`src/rtl/uart_tx_baudsel_if.sv`:
```
// Transmit-side handshake for uart_tx_baudsel: byte strobe and baud select in,
// serial line and frame status out.
interface uart_tx_baudsel_if;
    logic [1:0] i_Baud_Select;
    logic       i_Tx_DV;
    logic [7:0] i_Tx_Byte;
    logic       o_Tx_Serial;
    logic       o_Tx_Active;
    logic       o_Tx_Done;

    modport master (
        output i_Baud_Select, i_Tx_DV, i_Tx_Byte,
        input  o_Tx_Serial, o_Tx_Active, o_Tx_Done
    );

    modport slave (
        input  i_Baud_Select, i_Tx_DV, i_Tx_Byte,
        output o_Tx_Serial, o_Tx_Active, o_Tx_Done
    );
endinterface

```
`src/rtl/uart_tx_baudsel.sv`:
```
// UART transmitter: start, 8 data bits LSB-first, optional parity, 1 stop bit.
// Bit period is chosen per frame from a 2-bit baud select latched at acceptance.
module uart_tx_baudsel #(
    parameter int CLK_FREQ_HZ = 50_000_000,
    parameter int PARITY      = 0
) (
    input logic          i_Clock,
    input logic          i_Reset,
    uart_tx_baudsel_if.slave tx
);

    localparam int CPB_0 = (CLK_FREQ_HZ + 9600 / 2) / 9600;
    localparam int CPB_1 = (CLK_FREQ_HZ + 19200 / 2) / 19200;
    localparam int CPB_2 = (CLK_FREQ_HZ + 57600 / 2) / 57600;
    localparam int CPB_3 = (CLK_FREQ_HZ + 115200 / 2) / 115200;

    // The 16-bit counter and the CPB-1 compare need every period in 2..65535.
    if (CPB_0 < 2 || CPB_0 > 65535 || CPB_1 < 2 || CPB_1 > 65535 ||
        CPB_2 < 2 || CPB_2 > 65535 || CPB_3 < 2 || CPB_3 > 65535) begin : g_bad_cpb
        $error("uart_tx_baudsel: bit period out of range 2..65535");
    end
    if (PARITY < 0 || PARITY > 2) begin : g_bad_parity
        $error("uart_tx_baudsel: PARITY must be 0, 1 or 2");
    end

    typedef enum logic [2:0] {
        S_IDLE,
        S_START,
        S_DATA,
        S_PARITY,
        S_STOP
    } state_t;

    state_t      state_q;
    logic [15:0] clk_cnt_q;
    logic [2:0]  bit_idx_q;
    logic [7:0]  byte_q;
    logic [15:0] cpb_q;
    logic        par_q;
    logic        serial_q;
    logic        active_q;
    logic        done_q;

    logic [15:0] cpb_d;
    logic        par_d;
    logic        bit_end;

    always_comb begin
        cpb_d = 16'(CPB_0);
        case (tx.i_Baud_Select)
            2'b00:   cpb_d = 16'(CPB_0);
            2'b01:   cpb_d = 16'(CPB_1);
            2'b10:   cpb_d = 16'(CPB_2);
            default: cpb_d = 16'(CPB_3);
        endcase
    end

    // Even parity is the XOR of the data bits; odd parity is its complement.
    assign par_d   = (PARITY == 2) ? ~^tx.i_Tx_Byte : ^tx.i_Tx_Byte;
    assign bit_end = (clk_cnt_q == cpb_q - 16'd1);

    always_ff @(posedge i_Clock) begin
        if (i_Reset) begin
            state_q   <= S_IDLE;
            clk_cnt_q <= '0;
            bit_idx_q <= '0;
            byte_q    <= '0;
            cpb_q     <= 16'(CPB_0);
            par_q     <= 1'b0;
            serial_q  <= 1'b1;
            active_q  <= 1'b0;
            done_q    <= 1'b0;
        end else begin
            done_q <= 1'b0;
            case (state_q)
                S_IDLE: begin
                    serial_q  <= 1'b1;
                    active_q  <= 1'b0;
                    clk_cnt_q <= '0;
                    bit_idx_q <= '0;
                    if (tx.i_Tx_DV) begin
                        byte_q   <= tx.i_Tx_Byte;
                        cpb_q    <= cpb_d;
                        par_q    <= par_d;
                        serial_q <= 1'b0;
                        active_q <= 1'b1;
                        state_q  <= S_START;
                    end
                end
                S_START: begin
                    if (bit_end) begin
                        clk_cnt_q <= '0;
                        bit_idx_q <= '0;
                        serial_q  <= byte_q[0];
                        state_q   <= S_DATA;
                    end else begin
                        clk_cnt_q <= clk_cnt_q + 16'd1;
                    end
                end
                S_DATA: begin
                    if (bit_end) begin
                        clk_cnt_q <= '0;
                        if (bit_idx_q == 3'd7) begin
                            if (PARITY != 0) begin
                                serial_q <= par_q;
                                state_q  <= S_PARITY;
                            end else begin
                                serial_q <= 1'b1;
                                state_q  <= S_STOP;
                            end
                        end else begin
                            bit_idx_q <= bit_idx_q + 3'd1;
                            serial_q  <= byte_q[bit_idx_q + 3'd1];
                        end
                    end else begin
                        clk_cnt_q <= clk_cnt_q + 16'd1;
                    end
                end
                S_PARITY: begin
                    if (bit_end) begin
                        clk_cnt_q <= '0;
                        serial_q  <= 1'b1;
                        state_q   <= S_STOP;
                    end else begin
                        clk_cnt_q <= clk_cnt_q + 16'd1;
                    end
                end
                S_STOP: begin
                    // Done and the fall of Active land on the same edge; the FSM
                    // is back in IDLE so a strobe during the Done cycle is taken.
                    if (bit_end) begin
                        clk_cnt_q <= '0;
                        serial_q  <= 1'b1;
                        active_q  <= 1'b0;
                        done_q    <= 1'b1;
                        state_q   <= S_IDLE;
                    end else begin
                        clk_cnt_q <= clk_cnt_q + 16'd1;
                    end
                end
                default: begin
                    state_q   <= S_IDLE;
                    clk_cnt_q <= '0;
                    serial_q  <= 1'b1;
                    active_q  <= 1'b0;
                end
            endcase
        end
    end

    assign tx.o_Tx_Serial = serial_q;
    assign tx.o_Tx_Active = active_q;
    assign tx.o_Tx_Done   = done_q;

endmodule

```
`src/flat_wrapper.sv`:
```
// flat-port wrapper written by rule: the top's interface ports become plain ports
module uart_tx_baudsel_flat 
#(
    parameter int CLK_FREQ_HZ = 50_000_000,
    parameter int PARITY      = 0
)
  (i_Clock, i_Reset, tx_i_Baud_Select, tx_i_Tx_DV, tx_i_Tx_Byte, tx_o_Tx_Serial, tx_o_Tx_Active, tx_o_Tx_Done);
  uart_tx_baudsel_if tx_i ();
  input logic i_Clock;
  input logic i_Reset;
  input wire logic [$bits(tx_i.i_Baud_Select)-1:0] tx_i_Baud_Select;
  input wire logic [$bits(tx_i.i_Tx_DV)-1:0] tx_i_Tx_DV;
  input wire logic [$bits(tx_i.i_Tx_Byte)-1:0] tx_i_Tx_Byte;
  output wire logic [$bits(tx_i.o_Tx_Serial)-1:0] tx_o_Tx_Serial;
  output wire logic [$bits(tx_i.o_Tx_Active)-1:0] tx_o_Tx_Active;
  output wire logic [$bits(tx_i.o_Tx_Done)-1:0] tx_o_Tx_Done;
  assign tx_i.i_Baud_Select = tx_i_Baud_Select;
  assign tx_i.i_Tx_DV = tx_i_Tx_DV;
  assign tx_i.i_Tx_Byte = tx_i_Tx_Byte;
  assign tx_o_Tx_Serial = tx_i.o_Tx_Serial;
  assign tx_o_Tx_Active = tx_i.o_Tx_Active;
  assign tx_o_Tx_Done = tx_i.o_Tx_Done;
  uart_tx_baudsel #(.CLK_FREQ_HZ(CLK_FREQ_HZ), .PARITY(PARITY)) u_core (.i_Clock(i_Clock), .i_Reset(i_Reset), .tx(tx_i));
endmodule
```
`config.mk`:
```
export PLATFORM = ihp-sg13g2
export DESIGN_NAME = uart_tx_baudsel_flat
export DESIGN_NICKNAME = d
export VERILOG_FILES = /design/src/rtl/uart_tx_baudsel_if.sv /design/src/rtl/uart_tx_baudsel.sv /design/src/flat_wrapper.sv
export SDC_FILE = /design/constraint.sdc
export NUM_CORES = 1
export LEC_CHECK = 0
export BUFFER_PORTS_ARGS = -buffer_cell sg13g2_buf_2
export CAP_MARGIN = 40
export CORE_MARGIN = 30
export CORE_UTILIZATION = 60
export CTS_CLUSTER_DIAMETER = 200
export CTS_CLUSTER_SIZE = 8
export DETAILED_ROUTE_END_ITERATION = 6
export GPL_ROUTABILITY_DRIVEN = 1
export PLACE_DENSITY_LB_ADDON = 0.12
export SYNTH_ARGS = -nofsm -noshare
export SYNTH_HDL_FRONTEND = slang
export SYNTH_SLANG_ARGS = --single-unit
```
`constraint.sdc`:
```
create_clock -name i_Clock -period 1.8 [get_ports i_Clock]
set_input_delay 0.09 -clock i_Clock [delete_from_list [all_inputs] [get_ports i_Clock]]
set_output_delay 0.09 -clock i_Clock [all_outputs]
set_load 0.1 [all_outputs]
```
==> summary.txt, run 1 <==
GRT
  – Overflow after GRT: 0
  – Total track usage: 4.64%
  – Pin count of the biggest net entering global routing: 9
  – Vias in the first global route: 2048
  – Initial antenna violation count: 0
  – First-pass GRT wire length: 11.6 mm

STA
  – Hold Vio Cnt, Final: 0
  – Slew @ Worst Pin: 0.311 ns
  – Worst clock skew: 0.00471 ns
  – RSZ-0062 raised after global routing: no
  – Worst setup margin: 0.0842 ns
  – Count of final max-slew check failures: 0
  – Highest clock rate: 583 MHz
  – Max-fanout violation count: 0
  – Setup-failing EPs final: 0
  – Fin crit period: 1.72 ns
  – Final Cycle Share: 95.3%
  – Max transition margin: 87.6%
  – Setup tns final: 0 ns

Drt
  – Routed Wire Length: 6.85 mm
  – Drt drc: 0
  – Iteration-0 DRC Markers: 132
  – Routed vias: 1942
  – Antenna Nets Post-Route: 0
  – Vias per Instance: 5.58
  – Routed wire per std cell: 19.7 µm
  – DRT Pass-1 Iters: 4

Synth
  – Yosys top cell area share: 47.7%
  – Flops & latches, synth: 42
  – Synth Cell Area: 4310 µm²
  – Avg Inst Size Synth: 15.8 µm²
  – Post-synthesis sequential area ratio: 47.7%
  – Ranking of synthesized cells by area: dfrbpq_1 (48%), xnor2_1 (6.1%), nand2_1 (5.6%)
  – Cell taking the most area after synthesis: dfrbpq_1
  – Synth Warn #: 1
  – Most common cell in the synthesized netlist: dfrbpq_1
  – Commonest cells post-synth: dfrbpq_1 (42), nand2_1 (33), nor2_1 (28)
  – Primary FF master, synth: dfrbpq_1
  – Post-synth cell types: 31
  – Cell count after synthesis: 272

Worst setup path
  – Crit path max-delay family: simple AND/OR/NAND/NOR gates
  – Crit-path cells: or4_2 -> nor4_2 -> mux2_1 -> o21ai_1 -> and4_1 -> mux2_1 -> a21oi_1
  – Crit Path Category: reg2reg
  – CP Data Required Time: 1.90 ns
  – Worst EP arrival: 1.81 ns
  – Worst Path Buf+Inv: 0
  – Worst path max stage delay: 0.31 ns
  – Slowest-stage cell, CP: and4_1
  – Crit path launch type: flip-flop
  – Max FO, Critical Path: 7
  – CP Capture Type: flip-flop
  – Crit-path most repeated cell: mux2_1

Place
  – Dpl ws: 0.0501 ns
  – DP HPWL: 5.35 mm
  – GPL Wtd Cong: 0.480
  – PortBufs: 15

Floorplan
  – Die ar.: 21000 µm²
  – Die Width: 145 µm
  – Tapcell Cnt: 0
  – Core area: 7030 µm²
  – Ports: 16
  – Initial Util: 61.4%
  – # rows: 22
  – Die height: 145 µm

Clock network
  – Worst-path clk slew: 0.04 ns
  – Root buffer cell: buf_4
  – Clk buf depth: 2
  – Post-CTS setup buffer count: 0
  – H-tree levels: 3
  – Clock sink count: 42
  – CTS Buf Count: 9
  – Clock Latency Late Sink: 0.22 ns
  – CTS tree: built

Final layout
  – Share of cells above drive strength 1: 9.20%
  – Number of diodes: 0
  – Nets: 357
  – Layout area overhead: 14.9%

Worst hold path
  – Type of the worst min-delay path: in2reg

Job
  – Max-Cap Viols: 0

Pwr
  – Pwr Density: 373 nW/µm²
  – Pleak: 147 nW
  – Overall power: 1.85 mW
  – Peak VDD IR: 4.16 mV

Run status
  – Outcome: completed
==> worst register-to-register path, stage by stage, from the launching register on <==
cell	delay (ns)
dfrbpq_1	0.23
or4_2	0.30
nor4_2	0.14
mux2_1	0.20
o21ai_1	0.14
and4_1	0.31
mux2_1	0.20
a21oi_1	0.07
==> where the power goes <==
part / total [mW] / internal, mW / switching, mW
clock network: 0.402 / 0.194 / 0.209
registers: 1.31 / 1.29 / 0.0189
logic: 0.141 / 0.0496 / 0.0913
total: 1.85 / 1.53 / 0.319
==> per-stage QoR <==
| stage | hold WS [ns] | area, µm² | instances | utilization (%) |
|---|---|---|---|---|
| final | 0.0354 | 4960 | 348 | 70.5 |
| after global placement | 0.251 | 4750 | 332 | 67.7 |
| after detailed placement | 0.250 | 4750 | 332 | 67.7 |
| after CTS | 0.00806 | 4920 | 347 | 70.0 |
| after global routing | 0.0142 | 4960 | 348 | 70.5 |
| after floorplan | 0.196 | 4610 | 313 | - |
==> kinds of logic after synthesis <==
| kind of cell | after synthesis | share of synthesized area, % |
|---|---|---|
| AOI/OAI and AO/OA | 50 | 11.1 |
| xor gates and xnor gates | 26 | 8.75 |
| buffers and inverters | 29 | 4.76 |
| DFF | 42 | 47.7 |
| muxes | 6 | 2.99 |
| other | 1 | 0.168 |
| and+or+nand+nor | 118 | 24.5 |
==> worst paths after layout <==
check                                      start             endpoint  slack (ns)  depth (start not counted)
worst max-delay path             u_core.cpb_q[4]  u_core.bit_idx_q[2]        0.08                          7
worst min-delay path             tx_i_Tx_Byte[6]     u_core.byte_q[6]        0.04                          3
worst max register to register   u_core.cpb_q[4]  u_core.bit_idx_q[2]        0.08                          7
worst min register to register  u_core.byte_q[7]     u_core.byte_q[7]        0.30                          2
==> per-layer routing <==
| layer | track usage [%] | wire [µm] | vias up |
|---|---|---|---|
| Metal2 | 11.4 | 3670 | 843 |
| Metal3 | 7.54 | 3060 | 27 |
| Metal5 | 0 | 0 | - |
| Metal4 | 0 | 121 | 0 |
| Metal1 | - | - | 1072 |
==> flip-flops by register name (all words and copies together) (netlist names) <==
register	cells
u_core.cpb_q	9
u_core.byte_q	8
u_core.clk_cnt_q	16
u_core.state_q	3
u_core.tx.o_Tx_Active	1
u_core.tx.o_Tx_Serial	1
u_core.tx.o_Tx_Done	1
u_core.bit_idx_q	3
==> layout make-up <==
class | count | area (µm²)
fillers | 351 | 2070
multi-input cells | 200 | 2060
flip-flops and latches | 42 | 2060
tie cells | 42 | 305
repair buffers | 33 | 279
clock buffers | 9 | 131
inverters | 16 | 87.1
clock inverters | 6 | 32.7
==> repair_timing <==
action                     in CTS  in global routing
hold endpoints to repair        0                  1
setup endpoints to repair       0                 22
gates resized for setup         0                  2
hold buffers                    0                  1
==> placed cells by master, fill, tap and decap left out, types with 4 or more instances in the layout <==
cell      netlist  routed
nand3b_1        4       4
xor2_1          8       8
nor2_1         28      28
nand2b_1        5       5
nor4_1          6       4
dfrbpq_1       42      42
a21oi_1        26      26
inv_1          16      22
nand4_1         4       4
nor3_1          5       5
o21ai_1        19      19
nand3_1        13      13
tiehi           1      42
buf_1          11      15
nand2_1        33      33
a221oi_1        4       4
nor2b_1         5       5
and4_1          4       4
buf_2           0      17
mux2_1          5       5
buf_4           1       9
xnor2_1        18      18
(Power assumes the default switching activity.)
==> run 2: changes to the inputs <==
CORE_UTILIZATION = 65   (was 60)
clock period = 2.1 ns   (was 1.8 ns; I/O delays follow)
==> summary.txt, run 2 (synthesized netlist as in run 1, its figures left out) <==
Drt
  – DRT Pass-1 Iters: 4
  – Routed vias: 1940
  – Vias per Instance: 5.64
  – Iteration-0 DRC Markers: 87
  – Routed wire per std cell: 19.7 µm
  – Drt drc: 0
  – Antenna Nets Post-Route: 0
  – Routed Wire Length: 6.78 mm

Worst setup path
  – Crit-path cells: or4_2 -> nor4_1 -> mux2_1 -> o21ai_1 -> nand4_1 -> nand3_1 -> buf_1 -> nor2_1
  – CP Data Required Time: 2.20 ns
  – R2R setup slack: 0.40 ns
  – Worst EP arrival: 1.81 ns
  – Worst reg2reg path depth: 8
  – Reg2reg end: u_core.clk_cnt_q[6]
  – WP depth: 8
  – Max FO, Critical Path: 8
  – Crit path launch type: flip-flop
  – Crit Path Category: reg2reg
  – Crit path max-delay family: simple AND/OR/NAND/NOR gates
  – Slowest-stage cell, CP: or4_2
  – Worst path max stage delay: 0.30 ns
  – Worst Path Buf+Inv: 1
  – CP Capture Type: flip-flop
  – R2r startpoint: u_core.cpb_q[3]

STA
  – Count of final max-slew check failures: 0
  – Setup tns final: 0 ns
  – Fin crit period: 1.70 ns
  – Worst clock skew: 0.00778 ns
  – Hold Vio Cnt, Final: 0
  – Setup-failing EPs final: 0
  – Slew @ Worst Pin: 0.313 ns
  – Highest clock rate: 587 MHz
  – Max-fanout violation count: 0
  – Worst setup margin: 0.397 ns
  – Final Cycle Share: 81.1%
  – RSZ-0062 raised after global routing: no
  – Max transition margin: 87.5%

GRT
  – Overflow after GRT: 0
  – Pin count of the biggest net entering global routing: 9
  – First-pass GRT wire length: 11.2 mm
  – Total track usage: 4.85%
  – Vias in the first global route: 1959
  – Initial antenna violation count: 0

Final layout
  – Layout area overhead: 13.6%
  – Nets: 353
  – Utilization after layout: 76.0%
  – Top flop regs: u_core.clk_cnt_q: 16 flops, u_core.cpb_q: 9 flops, u_core.byte_q: 8 flops
  – Most frequent cells in the layout: dfrbpq_1 (42), tiehi (42), nand2_1 (33)
  – Fillers: 290
  – Share of cells above drive strength 1: 8.72%
  – Most flop-heavy register: u_core.clk_cnt_q
  – Largest register FFs: 16
  – Number of diodes: 0

Pwr
  – Pwr Density: 325 nW/µm²
  – Peak VDD IR: 4.80 mV
  – Pleak: 115 nW

Worst hold path
  – WHS Endpoint: u_core.byte_q[0]
  – Critical hold path startpoint: i_Reset
  – Hold Path Stages: 2
  – Type of the worst min-delay path: in2reg

Clock network
  – CTS Buf Count: 9
  – Clock Latency Late Sink: 0.23 ns
  – CTS Hold Buffers Added: 0
  – Clock sink count: 42
  – Clk buf depth: 2
  – CTS tree: built
  – Post-CTS Resized: 0
  – Worst-path clk slew: 0.05 ns
  – H-tree levels: 3
  – Post-CTS setup buffer count: 0
  – Root buffer cell: buf_4

Floorplan
  – Core area: 6440 µm²
  – # rows: 21
  – Tapcell Cnt: 0
  – Ports: 16
  – Initial Util: 66.9%
  – Die Width: 141 µm
  – Die ar.: 20000 µm²
  – Die height: 141 µm

Place
  – DP HPWL: 5.25 mm
  – GPL Wtd Cong: 0.481
  – PortBufs: 15
  – Dpl ws: 0.428 ns

Job
  – Max-Cap Viols: 0

Run status
  – Outcome: completed
run 2: cell count changes in the layout (fill, tap and decap cells not counted), sizes merged:
cell         before  now
buf              41   38
dlygate4sd3       1    0
run 2: final cells by class:
type / instances / area [µm²] / area share [%]
clock buffer: 9 / 131 / 2.67
clock inverter: 6 / 32.7 / 0.667
inverter: 16 / 87.1 / 1.78
multi-input combinational: 200 / 2040 / 41.7
sequential: 42 / 2060 / 42.0
tie: 42 / 305 / 6.23
timing repair buffer: 29 / 241 / 4.93
run 2: worst register-to-register path: stages, from the launching register on:
cell      delay [ns]
dfrbpq_1        0.23
or4_2           0.30
nor4_1          0.15
mux2_1          0.20
o21ai_1         0.12
nand4_1         0.16
nand3_1         0.15
buf_1           0.19
nor2_1          0.07
run 2: power by group:
group | switching [mW] | internal (mW) | total [mW]
Sequential | 0.0170 | 1.10 | 1.12
Combinational | 0.0761 | 0.0405 | 0.117
Clock | 0.186 | 0.166 | 0.352
run 2: worst max path at each step:
| stage | start | endpoint | slack (ns) |
|---|---|---|---|
| floorplan | u_core.cpb_q[3] | u_core.clk_cnt_q[8] | 0.51 |
| global placement | u_core.cpb_q[3] | u_core.bit_idx_q[2] | 0.50 |
| detailed placement | u_core.cpb_q[3] | u_core.clk_cnt_q[0] | 0.43 |
| CTS | u_core.cpb_q[3] | u_core.clk_cnt_q[6] | 0.42 |
| global route | u_core.cpb_q[3] | u_core.clk_cnt_q[7] | 0.26 |
| finish | u_core.cpb_q[3] | u_core.clk_cnt_q[6] | 0.40 |
run 2: metal layers:
metal | routed length [µm] | vias up | track usage, %
Metal5 | 0 | - | 0
Metal2 | 3640 | 845 | 12.3
Metal4 | 161 | 0 | 0
Metal3 | 2980 | 33 | 7.63
Metal1 | - | 1062 | -
run 2: metrics by stage:
step	total power [mW]	instances	area [µm²]	hold slack [ns]
2_1_floorplan	1.22	313	4610	0.211
3_3_place_gp	1.24	329	4730	0.255
3_5_place_dp	1.25	329	4730	0.256
4_1_cts	1.60	344	4900	0.0111
5_1_grt	1.64	344	4900	0.00691
6_report	1.59	344	4900	0.0218
==> run 3: changes to the inputs <==
ABC_AREA = 1   (was default)
CORE_UTILIZATION = 60   (was 65)
clock period = 1.6 ns   (was 2.1 ns; I/O delays follow)
==> summary.txt, run 3 <==
Run status
  – Outcome: finished with violations
  – Failing checks: negative setup slack

STA
  – Count of final max-slew check failures: 0
  – Setup-failing EPs final: 23
  – Fin crit period: 1.71 ns
  – Slew @ Worst Pin: 0.220 ns
  – Worst clock skew: 0.00772 ns
  – Max-fanout violation count: 0
  – RSZ-0062 raised after global routing: yes
  – Highest clock rate: 583 MHz
  – Max transition margin: 91.2%
  – Worst setup margin: -0.115 ns
  – Final Cycle Share: 107%
  – Hold Vio Cnt, Final: 0

Final layout
  – Post-Layout Cell Count: 418
  – Number of diodes: 0
  – Top flop regs: u_core.clk_cnt_q: 16 flops, u_core.cpb_q: 9 flops, u_core.byte_q: 8 flops
  – Share of cells above drive strength 1: 19.4%
  – Layout area overhead: 24.3%
  – Fillers: 345
  – Largest register FFs: 16
  – Commonest non-fill, non-tap cell in the layout: nand2_1
  – Nets: 427
  – Most flop-heavy register: u_core.clk_cnt_q
  – Most frequent cells in the layout: nand2_1 (52), inv_1 (44), tiehi (42)

Synth
  – Cell count after synthesis: 310
  – Synth Warn #: 1
  – Cell taking the most area after synthesis: dfrbpq_1
  – Primary FF master, synth: dfrbpq_1
  – Commonest cells post-synth: nand2_1 (59), dfrbpq_1 (42), nor2_1 (41)
  – Avg Inst Size Synth: 13.9 µm²
  – Flops & latches, synth: 42
  – Most common cell in the synthesized netlist: nand2_1
  – Synth Cell Area: 4310 µm²
  – Post-synth cell types: 23
  – Yosys top cell area share: 47.7%
  – Ranking of synthesized cells by area: dfrbpq_1 (48%), nand2_1 (9.9%), nor2_1 (6.9%)
  – Post-synthesis sequential area ratio: 47.7%

GRT
  – Metal3 GRT Util: 6.87%
  – Busiest grt layer: Metal2
  – GR Metal4 Demand/Resource: 0%
  – Pin count of the biggest net entering global routing: 9
  – Vias in the first global route: 2138
  – Metal2 Use GR: 13.0%
  – Initial antenna violation count: 0
  – Total track usage: 4.79%
  – First-pass GRT wire length: 12.0 mm
  – Overflow after GRT: 0

Worst setup path
  – Crit Path Category: reg2reg
  – Worst EP arrival: 1.82 ns
  – Max FO, Critical Path: 6
  – Worst reg2reg path depth: 18
  – CP Capture Type: flip-flop
  – Reg2reg end: u_core.state_q[0]
  – R2r startpoint: u_core.cpb_q[9]
  – CP Data Required Time: 1.70 ns
  – Crit path launch type: flip-flop
  – R2R setup slack: -0.11 ns

Floorplan
  – Die Width: 145 µm
  – Core area: 7030 µm²
  – Die height: 145 µm
  – Ports: 16
  – # rows: 22
  – Die ar.: 21000 µm²
  – Tapcell Cnt: 0
  – Initial Util: 61.4%

Worst hold path
  – Type of the worst min-delay path: in2reg
  – Hold Path Stages: 3
  – Critical hold path startpoint: tx_i_Tx_Byte[1]
  – WHS Endpoint: u_core.byte_q[1]

Pwr
  – Peak VDD IR: 5.54 mV
  – Pwr Density: 658 nW/µm²
  – Overall power: 3.53 mW
  – Pleak: 124 nW

Clock network
  – Clock Latency Late Sink: 0.23 ns
  – CTS Buf Count: 9
  – Worst-path clk slew: 0.05 ns
  – H-tree levels: 3
  – Root buffer cell: buf_4
  – Clk buf depth: 2
  – CTS tree: built
  – Clock sink count: 42

Drt
  – Routed Wire Length: 7.44 mm
  – Antenna Nets Post-Route: 0
  – Drt drc: 0
  – Routed wire per std cell: 17.8 µm
  – Iteration-0 DRC Markers: 103
  – Vias per Instance: 5.12
  – Routed vias: 2139
  – DRT Pass-1 Iters: 4

Job
  – Max-Cap Viols: 0

Place
  – DP HPWL: 5.34 mm
  – Placed Instances: 392
  – GPL Wtd Cong: 0.464
  – PortBufs: 15
==> run 3: stage by stage <==
stage | setup WS (ns) | TNS [ns] | hold slack (ns) | instance area (µm²) | util, %
after global placement | 0.00473 | 0 | 0.227 | 4970 | 70.8
after floorplan | -0.0623 | -0.589 | 0.212 | 4610 | -
after CTS | -0.0259 | -0.0694 | 0.0444 | 5270 | 74.9
after global routing | -0.284 | -5.96 | 0.0502 | 5370 | 76.4
final | -0.115 | -1.76 | 0.0566 | 5370 | 76.4
after detailed placement | -0.0602 | -0.199 | 0.229 | 4970 | 70.8
==> run 3: cell type report <==
type / count / area [µm²] / area share (%)
multi-input cells: 221 / 2070 / 38.6
flip-flops and latches: 42 / 2060 / 38.4
repair buffers: 57 / 537 / 10.0
tie cells: 42 / 305 / 5.68
inverters: 41 / 229 / 4.26
clock buffers: 9 / 131 / 2.43
clock inverters: 6 / 32.7 / 0.609
==> run 3: power by group <==
group | switching, mW | internal, mW | total [mW]
clock network | 0.241 | 0.218 | 0.459
logic | 0.738 | 0.523 | 1.26
registers | 0.100 | 1.71 | 1.81
==> run 3: worst max path at each step <==
stage | from | end | slack [ns] | cells past startpoint
floorplan | u_core.cpb_q[7] | u_core.clk_cnt_q[10] | -0.06 | 14
global placement | u_core.cpb_q[9] | u_core.state_q[0] | 0.005 | 17
detailed placement | u_core.cpb_q[9] | u_core.state_q[0] | -0.06 | 17
CTS | u_core.cpb_q[7] | u_core.state_q[0] | -0.03 | 17
global route | u_core.cpb_q[9] | u_core.state_q[0] | -0.28 | 18
finish | u_core.cpb_q[9] | u_core.state_q[0] | -0.11 | 18
==> run 3: logic make-up after synthesis <==
kind of cell    Yosys count  share of synthesized area, %
compound gates           41                          8.83
xor+xnor                  5                          1.68
buf+inv                  46                          6.43
flops                    42                          47.7
other cells               1                         0.168
simple gates            175                          35.2
==> run 3: critical path: stages (launching register included) <==
cell      delay (ns)
dfrbpq_2        0.19
nor2_2          0.07
nand3_1         0.15
nor2_2          0.11
buf_1           0.08
buf_1           0.07
nand3_1         0.09
nand3_1         0.07
nand2_1         0.08
nor2_2          0.07
nand2_2         0.07
nor2_2          0.07
nand2_2         0.06
o21ai_1         0.06
buf_2           0.14
nand2_2         0.07
nand2_2         0.04
nand2_1         0.04
nor2b_1         0.06
==> run 3: layer usage <==
layer	part of all wire [%]	wire length [µm]
Metal2	59	4390
Metal3	38	2810
Metal4	3.1	232
Metal5	0	0
==> run 3: timing repair <==
item,4_1_cts,5_1_grt
setup buffers,7,4
endpoints found under the hold margin,2,0
endpoints found under the setup margin,19,25
hold buffers,1,0
resized for setup,12,13
pin swaps,8,6
gates cloned,0,0
